File: config.mk
export PLATFORM = asap7
export DESIGN_NAME = jk_mod_counter
export DESIGN_NICKNAME = d
export VERILOG_FILES = /design/src/rtl/jk_mod_counter.sv
export SDC_FILE = /design/constraint.sdc
export NUM_CORES = 1
export LEC_CHECK = 0
export BUFFER_PORTS_ARGS = -buffer_cell BUFx4_ASAP7_75t_R
export CAP_MARGIN = 20
export CORE_AREA = 0.5 0.5 4.8 5
export CORNER = TC
export DETAILED_ROUTE_END_ITERATION = 7
export DIE_AREA = 0 0 5.3 5.5
export PLACE_DENSITY = 0.79
export SLEW_MARGIN = 0
export SYNTH_ARGS = -nofsm -noshare
export SYNTH_HDL_FRONTEND = slang
export SYNTH_SLANG_ARGS = --single-unit
File: constraint.sdc
# times in ps, capacitances in fF
create_clock -name clk -period 650 [get_ports clk]
set_clock_uncertainty 20 [all_clocks]
set_input_delay 130 -clock clk [delete_from_list [all_inputs] [get_ports clk]]
set_output_delay 130 -clock clk [all_outputs]
set_load 5 [all_outputs]
File: src/rtl/jk_mod_counter.sv
// rtl/jk_mod_counter.sv - modulo-N up/down counter built from per-bit JK excitation stages
module jk_mod_counter #(
    parameter int WIDTH   = 4,
    parameter int MODULUS = 10
) (
    input  logic             clk,
    input  logic             rst,
    input  logic [1:0]       cmd,
    input  logic             dir,
    input  logic [WIDTH-1:0] load_val,
    output logic [WIDTH-1:0] q,
    output logic [WIDTH-1:0] q_bar,
    output logic [WIDTH-1:0] j_exc,
    output logic [WIDTH-1:0] k_exc,
    output logic             tc,
    output logic             wrap
);

    // Command encoding mirrors the {J,K} inputs of a single JK stage.
    localparam logic [1:0] CMD_HOLD  = 2'b00;
    localparam logic [1:0] CMD_CLEAR = 2'b01;
    localparam logic [1:0] CMD_LOAD  = 2'b10;
    localparam logic [1:0] CMD_COUNT = 2'b11;

    // Highest legal count, and the modulus one bit wider so 2^WIDTH fits.
    localparam logic [WIDTH-1:0] MAX_V = WIDTH'(MODULUS - 1);
    localparam logic [WIDTH:0]   MOD_V = (WIDTH + 1)'(MODULUS);

    generate
        if (WIDTH < 2 || WIDTH > 16) begin : g_bad_width
            $error("jk_mod_counter: WIDTH must be in 2..16");
        end
        if (MODULUS < 2 || MODULUS > (1 << WIDTH)) begin : g_bad_modulus
            $error("jk_mod_counter: MODULUS must be in 2..2^WIDTH");
        end
    endgenerate

    logic [WIDTH-1:0] q_q;
    logic [WIDTH-1:0] q_d;
    logic             wrap_q;
    logic             wrap_d;

    logic [WIDTH-1:0] next_q;
    logic [WIDTH-1:0] load_sat;
    logic             at_max;
    logic             at_zero;
    logic             out_of_range;

    // State decode; out_of_range can only be true after an upset when MODULUS < 2^WIDTH.
    always_comb begin
        at_max       = (q_q == MAX_V);
        at_zero      = (q_q == '0);
        out_of_range = ({1'b0, q_q} >= MOD_V);
        load_sat     = (load_val > MAX_V) ? MAX_V : load_val;
    end

    // Target value for the next edge; illegal states recover toward the count direction.
    always_comb begin
        next_q = q_q;
        case (cmd)
            CMD_HOLD:  next_q = q_q;
            CMD_CLEAR: next_q = '0;
            CMD_LOAD:  next_q = load_sat;
            CMD_COUNT: begin
                if (dir) begin
                    next_q = (at_max || out_of_range) ? '0 : q_q + WIDTH'(1);
                end else begin
                    next_q = (at_zero || out_of_range) ? MAX_V : q_q - WIDTH'(1);
                end
            end
            default:   next_q = q_q;
        endcase
    end

    // JK excitation from current/target bits, then the JK characteristic equation per bit.
    always_comb begin
        j_exc = ~q_q & next_q;
        k_exc = q_q & ~next_q;
        q_d   = (j_exc & ~q_q) | (~k_exc & q_q);
    end

    // Terminal count looks at direction and state only; wrap is a counted pass through tc.
    always_comb begin
        tc     = (dir & at_max) | (~dir & at_zero);
        wrap_d = (cmd == CMD_COUNT) & tc;
    end

    // Register the count and the wrap pulse; reset clears both, dropping any pending wrap.
    always_ff @(posedge clk) begin
        if (rst) begin
            q_q    <= '0;
            wrap_q <= 1'b0;
        end else begin
            q_q    <= q_d;
            wrap_q <= wrap_d;
        end
    end

    assign q     = q_q;
    assign q_bar = ~q_q;
    assign wrap  = wrap_q;

endmodule

# Yosys cells after proc, flatten, opt, wreduce, memory -nomap -nowiden
# Index checks and enable logic that the tools add are counted.
[op_classes]
add_sub_neg = 2
magnitude_cmp = 2
n_eq_ne = 4
mux = 5
n_bitwise = 13
n_reduce_logical = 4
[ops]
columns = ["cell", "n"]
rows = [
  ["$and A4 B4 Y4", 4],
  ["$mux W4", 4],
  ["$pmux W4 S4", 1],
  ["$not A4 Y4", 3],
  ["$add A4 B1 Y4 const B", 1],
  ["$eq A2 B2 Y1 const B", 2],
  ["$eq A4 B4 Y1 const B", 1],
  ["$ge A4 B4 Y1 const B", 1],
  ["$gt A4 B4 Y1 const B", 1],
  ["$logic_not A4 Y1", 1],
  ["$or A4 B4 Y4", 1],
  ["$sub A4 B1 Y4 const B", 1],
  ["$and A1 B1 Y1", 3],
  ["$eq A2 B1 Y1 const B", 1],
  ["$logic_not A2 Y1", 1],
  ["$logic_or A1 B1 Y1", 2],
  ["$not A1 Y1", 1],
  ["$or A1 B1 Y1", 1],
]
[word_totals]
reg_bits = 5
word_cells = 32

# Logic depth before layout (Yosys ltp)
# Gate-level depths: netlist of run 1.
[depth]
ltp_word = 10
mapped_depth = 6
mapped_depth_nobuf = 4

# Worst setup path after synthesis of run 1
# No wires, ideal clock.
[synth_path]
path_type = "input to output"
start = "in dir"
end = "out j_exc[2]"
t_arrival_ps = 269.7
required_ps = 500.0
slack_ps = 230.3
cell_stages = 5
path_buffers = 1
cell_sequence = "BUFx12f > AND2x2 > AO22x1 > AO33x2 > OA21x2"
[synth_between]
elab_chain_len = 3
[synth_rtl]
columns = ["element", "line_no", "source"]
rows = [
  ["start: declaration", "9", "input logic dir,"],
  ["$mux W4", "65", "if (dir) begin"],
  ["$pmux W4 S4", "60", "case (cmd)"],
  ["$and A4 B4 Y4", "77", "j_exc = ~q_q & next_q;"],
  ["end: declaration", "13", "output logic [WIDTH-1:0] j_exc,"],
]
# No other way between the ends.

# Worst setup path in the final report of run 1
# Ends and elaborated chain as after synthesis.

==> results of run 1 <==
==> final cells by class <==
class,instances,area [um2],share of cell area
multi-input combinational,55,5.83,0.500
timing repair buffer,26,2.65,0.228
sequential,5,1.46,0.125
tap,32,0.933,0.0800
inverter,10,0.496,0.0425
clock buffer,4,0.292,0.0250
==> where the power goes <==
part           internal, mW  switching, mW
Clock               0.00616        0.00396
Combinational       0.00925        0.00870
Sequential          0.00981        0.00160
Total                0.0252         0.0143
==> worst min-delay path, delay by kind of cell (launching register included) <==
family | cells | cell delay, ps
AOI/OAI and AO/OA | 2 | 67
DFF | 1 | 73
==> cell usage in the layout (no fill, tap or decap) <==
cell type / instances
BUFx2: 4
AO221x1: 1
NOR3x1: 3
AOI21x1: 1
AO32x1: 2
OA21x2: 9
OAI21x1: 1
INVx1: 7
INVx2: 2
OR3x1: 4
BUFx4: 26
AO33x2: 1
AND2x2: 8
AO22x1: 1
XOR2x1: 1
AND3x1: 6
NAND2x1: 2
AO21x1: 5
XOR2x2: 1
AO22x2: 1
NOR2x1: 2
DFFHQNx1: 5
OA211x2: 6
INVx3: 1
==> state kept, by name (all words and copies together) (netlist names) <==
name  flops
wrap      1
q         4
==> worst paths after layout <==
kind / start / endpoint / slack, ps
worst min-delay path: q[2] / q[2] / 108
worst max register to register: q[3] / q[3] / 386
worst max-delay path: dir / j_exc[2] / 187
worst min register to register: q[2] / q[2] / 108
==> cell families after synthesis <==
group                  synth area share
AO/OA/AOI/OAI                     0.359
AND/OR/NAND/NOR                   0.279
buffers and inverters             0.154
flip-flops                        0.169
XOR/XNOR                         0.0389
==> metrics by stage <==
| step | std cells | total power, mW |
|---|---|---|
| after floorplan | 76 | 0.0252 |
| after global placement | 128 | 0.0295 |
| after detailed placement | 128 | 0.0296 |
| after CTS | 132 | 0.0396 |
| after global routing | 132 | 0.0408 |
| final | 132 | 0.0395 |
==> routing by layer <==
metal	global-route usage	up-vias	share of wire
M7	0	-	0
M6	0	0	0
M5	0.0464	0	0.058
M4	0.0250	15	0.082
M3	0.153	55	0.47
M2	0.155	414	0.37
M1	-	315	-
==> key figures, run 1 <==
Yosys
  – Post-synthesis cell count: 76
  – Cell Area, Synth: 8.62 um2
  – Most frequent cell after synthesis: OA21x2
  – Area contributors post-synth: DFFHQNx1 (17%), OA21x2 (11%), AND2x2 (8.1%)
  – Async set-or-reset flop fraction in the synthesized netlist: 0
  – Syn Area/Cell: 0.113 um2
  – Commonest cells in the netlist: OA21x2 (9), AND2x2 (8), INVx1 (7), AND3x1 (6), OA211x2 (6)
  – Flops & latches, synth: 5
  – Synth warnings: 1
  – Register area share after synthesis: 0.169
  – Area leader, netlist: DFFHQNx1
  – Synth Flop Type: DFFHQNx1
  – Post-Syn Nets: 85
  – Post-synth top area share: 0.169
  – Synth cell types: 27

Worst setup path
  – Worst path max stage delay: 47 ps
  – Worst path depth: 6
  – Crit-path cells: BUFx4 -> AND2x2 -> AO22x1 -> AO33x2 -> OA21x2 -> BUFx4
  – Most used cell, CP: BUFx4
  – CP Launch Type: input port
  – Top Family by Delay on Critical Path: compound AO/OA/AOI/OAI gates
  – R2r worst-path depth: 4
  – Setup CP Type: input port to output pin
  – Setup crit end kind: output pin
  – Crit path max fanout: 8
  – CP Data Required Time: 500 ps
  – CP arrival: 313 ps
  – Slowest cell on crit path: AO33x2
  – Worst path buffer plus inverter count: 2

Placement
  – Worst slack, placed: 187 ps
  – Routability Congestion: 0.488
  – Hpwl dp: 135 um
  – PortBufs: 26
  – Placement Cell Area: 11.4 um2

Cells and area
  – Core Util, Final: 0.641
  – Share of cells above drive strength 1: 0.590
  – # diodes: 0
  – Fin nets: 110
  – Area growth syn-to-layout: 35.4%
  – Post-route design area: 11.7 um2
  – Filler instances: 105

Clocking
  – Post-cts gate resize count: 0
  – Post-CTS Setup Inserts: 0
  – TritonCTS clock tree: done
  – Htree depth: 1
  – Total CTS buffers: 3
  – Reg clk slew, reported paths: 13 ps
  – Root buffer cell: BUFx2
  – Max Root-Sink Buffers: 2
  – Worst skew pair latency: 36 ps
  – Clock sink count: 5
  – Hold_buf cts: 0

Power
  – Lkg Pwr: 11.5 nW
  – Cell Pwr Density: 3390 nW/um2
  – Peak VDD IR: 0.00100 V

Status
  – Status: finished, final reports clean

Floorplan
  – Top-Level Pins: 27
  – Die Span X: 5.30 um
  – Die height: 5.50 um
  – Initial Util: 0.474
  – Row count: 16
  – Core Footprint: 18.2 um2
  – Die area: 29.2 um2

Route
  – First-pass DRT Iterations: 2
  – 1st-iter DRT viols: 6
  – Total wire length: 171 um
  – Routed wl M3: 81 um
  – Antenna Nets Post-Route: 0
  – DR vias/cell: 6.05
  – DRT M2 WL: 64 um
  – Vias: 799
  – M4 Routed Length: 14 um
  – Routed length per instance: 1.30 um
  – DRC viols: 0

GRT
  – All-layer global routing usage: 0.0771
  – Total gr overflow: 0
  – Vias in the first global route: 732
  – Largest net degree at the start of global routing: 13
  – First-pass GRT wire length: 284 um

Run
  – Max-cap violations: 0

Timing
  – Slew @ Worst Pin: 108 ps
  – Final Max Slew Viols: 0
  – Fin Setup TNS: 0 ps
  – Fin crit period: 463 ps
  – RSZ-0062 raised after global routing: no
  – Final Hold Fails: 0
  – Hold_ws: 108 ps
  – Post-route setup slack: 187 ps
  – Setup violations, final: 0
  – Fin crit share: 0.713
  – Worst rel slew slack: 0.664
  – F_max: 2.16 GHz

Worst hold path
  – Worst Hold Class: flip-flop to flip-flop
  – Hold depth: 2
No activity file was read; power rests on OpenSTA's default activity.
==> run 2: changes to the inputs <==
Settings changed: CORE_AREA 0.5 0.5 4.8 5 to 0.5 0.5 5.1 5.3, DIE_AREA 0 0 5.3 5.5 to 0 0 5.6 5.8, PLACE_DENSITY 0.79 to 0.73.
Clock period 650 ps to 380 ps, I/O delays scaled along.
==> run 2 against run 1 <==
Against the previous run: sequential share of layout area decreased by 0.47 points; critical path type is now flip-flop to output pin; worst setup slack got worse by 180 ps; design area increased by 6.0%; flip-flop and latch count unchanged; non-clock buffer count increased by 7; final cell count increased by 6.8%; critical endpoint unchanged; global-route usage decreased by 0.50 points; largest power group unchanged; combinational power increased by 89%; wire length increased by 8.2%.
==> key figures, run 2 (synthesized netlist as in run 1, its figures left out) <==
Worst setup path
  – Crit-path cells: AND2x2 -> AO22x1 -> AO33x2 -> OA21x2 -> BUFx4
  – Worst path buffer plus inverter count: 1 (-1)
  – CP Launch Type: flip-flop
  – CP Data Required Time: 284 ps (-216 ps)
  – Crit path max fanout: 8 (unchanged)
  – Top Family by Delay on Critical Path: compound AO/OA/AOI/OAI gates
  – Worst path max stage delay: 74 ps (+27 ps)
  – CP arrival: 276 ps (-37 ps)
  – Setup crit end kind: output pin
  – Slowest cell on crit path: DFFHQNx2
  – Setup CP Type: flip-flop to output pin

Cells and area
  – Max reg flops: 4 (unchanged)
  – Post-route design area: 12.4 um2 (+6.0%)
  – Share of cells above drive strength 1: 0.636 (+0.0455)
  – # diodes: 0 (unchanged)
  – Fin nets: 117 (+6.4%)
  – Area growth syn-to-layout: 43.5%
  – Filler instances: 131 (+25%)
  – Commonest cells after routing, fill and taps aside: BUFx4 (26), OA21x2 (9), AND2x2 (8)
  – Commonest non-fill, non-tap cell in the layout: BUFx4

Clocking
  – Total CTS buffers: 3 (unchanged)
  – Clock sink count: 5 (unchanged)
  – Worst skew pair latency: 36 ps (about the same)
  – Max Root-Sink Buffers: 2 (unchanged)
  – TritonCTS clock tree: done
  – Root buffer cell: BUFx2
  – Htree depth: 1 (unchanged)
  – Reg clk slew, reported paths: 13 ps (about the same)

Floorplan
  – Row count: 17 (+1)
  – Die height: 5.80 um (+5.5%)
  – Core Footprint: 20.8 um2 (+14%)
  – Initial Util: 0.414 (-0.0597)
  – Die area: 32.5 um2 (+11%)
  – Top-Level Pins: 27 (unchanged)
  – Die Span X: 5.60 um (+5.7%)

Power
  – NetSw: 0.0245 mW (+72%)
  – Power share of the sequential group: 0.265 (-0.024)
  – Internal power: 0.0449 mW (+78%)
  – Peak VDD IR: 0.00212 V (+110%)
  – Net Sw Frac: 0.354 (-0.00744)
  – Cell Pwr Density: 5610 nW/um2 (+66%)
  – Lkg Pwr: 12.8 nW (+10%)
  – Tot Pwr: 0.0694 mW (+76%)
  – Clock power frac: 0.245 (-0.011)
  – Combinational Power Share: 0.490 (+0.035)

Timing
  – Final Max Slew Viols: 0 (unchanged)
  – Setup violations, final: 0 (unchanged)
  – Final Hold Fails: 0 (unchanged)
  – Slew @ Worst Pin: 77.0 ps (-30.6 ps)
  – Worst rel slew slack: 0.759 (+0.0955)
  – Fin crit share: 0.979
  – Hold_ws: 59.0 ps (-48.5 ps)
  – RSZ-0062 raised after global routing: no
  – Fin crit period: 372 ps
  – F_max: 2.69 GHz
  – Fin Setup TNS: 0 ps (unchanged)

Route
  – First-pass DRT Iterations: 3 (+1)
  – 1st-iter DRT viols: 15 (+9)
  – DR vias/cell: 5.76 (-4.9%)
  – DRC viols: 0 (unchanged)
  – Total wire length: 185 um (+8.2%)
  – Routed length per instance: 1.31 um (+1.3%)
  – Vias: 812 (+1.6%)
  – Antenna Nets Post-Route: 0 (unchanged)

GRT
  – Total gr overflow: 0 (unchanged)
  – Vias in the first global route: 773 (+5.6%)
  – All-layer global routing usage: 0.0721 (-0.00504)
  – First-pass GRT wire length: 297 um (+4.6%)
  – Largest net degree at the start of global routing: 11 (-2)

Placement
  – Routability Congestion: 0.489 (+0.16%)
  – PortBufs: 26 (unchanged)
  – Hpwl dp: 145 um (+7.0%)
  – Placement Cell Area: 11.7 um2 (+2.8%)

Worst hold path
  – Worst Hold Class: input port to flip-flop

Run
  – Max-cap violations: 0 (unchanged)

Status
  – Status: finished, final reports clean
[run 2: changes by cell type in the layout (fill, tap and decap cells not counted), sizes merged]
cell / delta
BUF: +7
[run 2: tightest hold or removal path, cell delays in order]
cell and delay (ps):
BUFx4 19, INVx1 14, OA21x2 20
[run 2: power groups by stage]
stage | Clock (mW) | Sequential, mW | Combinational (mW)
after CTS | 0.0173 | 0.0185 | 0.0332
after global placement | 0 | 0.0190 | 0.0325
final | 0.0170 | 0.0184 | 0.0340
after global routing | 0.0179 | 0.0185 | 0.0351
after detailed placement | 0 | 0.0190 | 0.0325
after floorplan | 0 | 0.0190 | 0.0241
[run 2: final timing paths]
| path | start | end | slack [ps] | cells after the start |
|---|---|---|---|---|
| max | q[0] | j_exc[2] | 8 | 5 |
| min | rst | q[0] | 59 | 3 |
| max reg2reg | q[0] | q[3] | 135 | 5 |
| min reg2reg | q[1] | wrap | 101 | 3 |
[run 2: per-layer routing]
metal,vias to the layer above,wire [um],share of wire,track usage
M1,329,-,-,-
M2,401,69,0.37,0.164
M3,66,85,0.46,0.136
M4,16,19,0.10,0.0141
M5,0,10,0.054,0.0414
M6,0,0,0,0
M7,-,0,0,0
[run 2: final cells by class]
class                           count  area (um2)  area share
Sequential cell                     5        1.49       0.120
Clock buffer                        4       0.292      0.0236
Tap cell                           34       0.991      0.0802
Inverter                           10       0.496      0.0401
Multi-Input combinational cell     55        5.83       0.472
Timing Repair Buffer               33        3.27       0.264
[run 2: stage by stage]
| step | std cells | util | worst slack [ps] |
|---|---|---|---|
| after global placement | 133 | 0.562 | 25.7 |
| after CTS | 139 | 0.585 | 0.648 |
| final | 141 | 0.594 | 7.94 |
| after detailed placement | 133 | 0.562 | 24.8 |
| after floorplan | 76 | - | 44.9 |
| after global routing | 141 | 0.594 | 2.88 |
[run 2: repair_timing]
| item | 4_1_cts | 5_1_grt |
|---|---|---|
| resized for setup | 1 | 1 |
| setup endpoints to repair | 3 | 2 |
| hold buffers | 0 | 0 |
| setup buffers | 2 | 2 |
==> run 3: changes to the inputs <==
Settings changed: ABC_AREA set to 1, CORE_AREA 0.5 0.5 5.1 5.3 to 0.5 0.5 5.2 5.4, DIE_AREA 0 0 5.6 5.8 to 0 0 5.7 5.9.
==> run 3 against run 2 <==
Against the previous run: power increased by 10%; synthesized cell count is 9.2% higher; final cell count increased by 11%; design area increased by 11%; worst hold slack worse by 21 ps; core utilization rose by 1.5 points; area after synthesis up 6.3%; wire length is 8.1% higher; register-to-register slack worse by 22 ps; die area rose by 3.5%; sequential share of layout area is 1.1 points lower; flip-flop and latch count stayed put.
==> key figures, run 3 <==
Timing
  – Final Max Slew Viols: 0 (unchanged)
  – Setup violations, final: 0 (unchanged)
  – RSZ-0062 raised after global routing: yes
  – Fin crit period: 376 ps (+3.46 ps)
  – Fin crit share: 0.988 (+0.00912)
  – Final Hold Fails: 0 (unchanged)
  – Fin Setup TNS: 0 ps (unchanged)
  – Slew @ Worst Pin: 49.4 ps (-27.6 ps)
  – Worst rel slew slack: 0.846 (+0.0862)
  – F_max: 2.66 GHz (-0.92%)

Worst setup path
  – Worst path buffer plus inverter count: 2 (+1)
  – CP Data Required Time: 284 ps (about the same)
  – Crit path max fanout: 6 (-2)
  – Top Family by Delay on Critical Path: simple AND/OR/NAND/NOR gates
  – Crit-path cells: NAND2x2 -> BUFx3 -> NOR2x1 -> OAI21x1 -> NOR2x1 -> OAI21x1 -> NAND3x1 -> NOR2x1 -> BUFx6f
  – Most used cell, CP: NOR2x1
  – Setup crit end kind: output pin
  – Worst path max stage delay: 77 ps (+3 ps)
  – Setup CP Type: flip-flop to output pin
  – CP arrival: 280 ps (+3 ps)
  – CP Launch Type: flip-flop
  – Slowest cell on crit path: DFFHQNx2

Floorplan
  – Die Span X: 5.70 um (+1.8%)
  – Initial Util: 0.406 (-0.00821)
  – Core Footprint: 22.6 um2 (+8.4%)
  – Die area: 33.6 um2 (+3.5%)
  – Die height: 5.90 um (+1.7%)
  – Top-Level Pins: 27 (unchanged)
  – Row count: 18 (+1)

Route
  – First-pass DRT Iterations: 2 (-1)
  – M4 Routed Length: 12 um (-37%)
  – DRT M2 WL: 81 um (+17%)
  – 1st-iter DRT viols: 4 (-11)
  – Max Used Layer: M5
  – DR vias/cell: 5.22 (-9.4%)
  – Vias: 814 (+0.25%)
  – Routed wl M3: 95 um (+12%)
  – Routed length per instance: 1.28 um (-2.3%)
  – Total wire length: 200 um (+8.1%)
  – Antenna Nets Post-Route: 0 (unchanged)
  – DRC viols: 0 (unchanged)

Cells and area
  – Area growth syn-to-layout: 50.0%
  – Commonest non-fill, non-tap cell in the layout: BUFx4
  – Core Util, Final: 0.609 (+0.0147)
  – Fin cells: 156 (+11%)
  – Filler instances: 139 (+6.1%)
  – # diodes: 0 (unchanged)
  – Fin nets: 130 (+11%)
  – Share of cells above drive strength 1: 0.525 (-0.111)
  – Commonest cells after routing, fill and taps aside: BUFx4 (21), NOR2x1 (13), BUFx3 (11)
  – Footprint of the multi-input gates: 6.37 um2 (+9.3%)
  – Reg area: 1.50 um2 (+0.98%)
  – Max reg flops: 4 (unchanged)

Yosys
  – Async set-or-reset flop fraction in the synthesized netlist: 0 (unchanged)
  – Synth Flop Type: DFFHQNx1
  – Syn Area/Cell: 0.110 um2 (-2.7%)
  – Synth cell types: 25 (-7.4%)
  – Post-synth top area share: 0.159 (-0.00997)
  – Register area share after synthesis: 0.159 (-0.00997)
  – Post-synthesis cell count: 83 (+9.2%)
  – Post-Syn Nets: 92 (+8.2%)
  – Area leader, netlist: DFFHQNx1
  – Area contributors post-synth: DFFHQNx1 (16%), NOR2x1 (12%), AOI21x1 (7.6%)
  – Flops & latches, synth: 5 (unchanged)
  – Commonest cells in the netlist: NOR2x1 (13), INVx1 (10), AOI21x1 (6), NAND2x1 (6), OAI21x1 (6)
  – Most frequent cell after synthesis: NOR2x1
  – Synth warnings: 1 (unchanged)
  – Cell Area, Synth: 9.16 um2 (+6.3%)

Placement
  – Dpl cells: 145 (+9.0%)
  – Hpwl dp: 159 um (+10%)
  – PortBufs: 26 (unchanged)
  – Routability Congestion: 0.497 (+1.7%)

Clocking
  – Root buffer cell: BUFx2
  – Hold_buf cts: 0 (unchanged)
  – Max Root-Sink Buffers: 2 (unchanged)
  – Htree depth: 1 (unchanged)
  – Worst skew pair latency: 35 ps (about the same)
  – Clock sink count: 5 (unchanged)
  – Total CTS buffers: 3 (unchanged)
  – TritonCTS clock tree: done
  – Reg clk slew, reported paths: 13 ps (about the same)

Power
  – Lkg Pwr: 14.1 nW (+11%)
  – Power share of the sequential group: 0.246 (-0.019)
  – Cell Pwr Density: 5570 nW/um2 (-0.71%)
  – Net Sw Frac: 0.395 (+0.0414)
  – Internal power: 0.0463 mW (+3.2%)
  – Clock power frac: 0.220 (-0.025)
  – Combinational Power Share: 0.534 (+0.044)
  – Peak VDD IR: 0.00194 V (-8.6%)
  – NetSw: 0.0302 mW (+23%)

Status
  – Status: finished, final reports clean

GRT
  – First-pass GRT wire length: 316 um (+6.4%)
  – Largest net degree at the start of global routing: 7 (-4)
  – Total gr overflow: 0 (unchanged)
  – Vias in the first global route: 793 (+2.6%)
  – All-layer global routing usage: 0.0732 (+0.00109)

Worst hold path
  – Worst Hold Class: input port to flip-flop

Run
  – Max-cap violations: 0 (unchanged)
run 3: cell types whose count changed in the layout (fill, tap and decap cells not counted), moves of 3 or more:
cell	previous run	this run
OA21x2	9	3
BUFx4f	0	3
NAND2x1	2	6
BUFx4	26	21
BUFx3	7	11
OAI21x1	1	6
OA211x2	6	0
AND2x2	8	3
AOI21x1	1	6
INVx1	7	10
OR3x1	4	0
NOR2x1	2	13
run 3: cells by family (layout without fill, tap and decap cells):
family | count (synthesis) | in the layout | synth area share
xor gates and xnor gates | 3 | 3 | 0.0525
AOI/OAI and AO/OA | 22 | 22 | 0.268
and+or+nand+nor | 34 | 34 | 0.376
buffers and inverters | 19 | 56 | 0.145
DFF | 5 | 5 | 0.159
run 3: through the flow:
step                hold slack (ps)  instance area, um2  power, mW  setup slack (ps)
floorplan                      50.7                9.16     0.0458              40.2
global placement               78.0                12.7     0.0567              21.6
finish                         37.9                13.7     0.0766              4.47
global route                   37.9                13.7     0.0787             -2.93
CTS                            37.7                13.1     0.0738             0.370
detailed placement             78.0                12.7     0.0568              20.1
run 3: worst paths after layout:
path	from	cells past startpoint	endpoint	slack, ps
worst max-delay path	q[1]	9	k_exc[2]	4
worst min-delay path	rst	2	q[2]	38
worst max register to register	q[1]	8	q[2]	113
worst min register to register	q[2]	3	q[2]	81
run 3: final cells by class:
type / instances / area share
sequential: 5 / 0.109
inverter: 15 / 0.0563
multi-input combinational: 59 / 0.464
clock buffer: 4 / 0.0212
tap: 36 / 0.0764
timing repair buffer: 37 / 0.273
run 3: metal layers:
layer	track usage	vias up
M1	-	336
M2	0.153	415
M3	0.139	46
M4	0.0208	17
M5	0.0483	0
M6	0	0
M7	0	-
run 3: timing repair:
action | CTS | global route
setup buffers | 1 | 6
endpoints found under the setup margin | 5 | 4
resized for setup | 2 | 8
pin swaps | 0 | 12
cloned | 0 | 0
run 3: power groups by stage:
| stage | Clock, mW | Combinational [mW] | Sequential [mW] |
|---|---|---|---|
| final | 0.0168 | 0.0409 | 0.0189 |
| after CTS | 0.0170 | 0.0380 | 0.0188 |
| after floorplan | 0 | 0.0267 | 0.0191 |
| after detailed placement | 0 | 0.0375 | 0.0193 |
| after global placement | 0 | 0.0374 | 0.0193 |
| after global routing | 0.0178 | 0.0420 | 0.0189 |
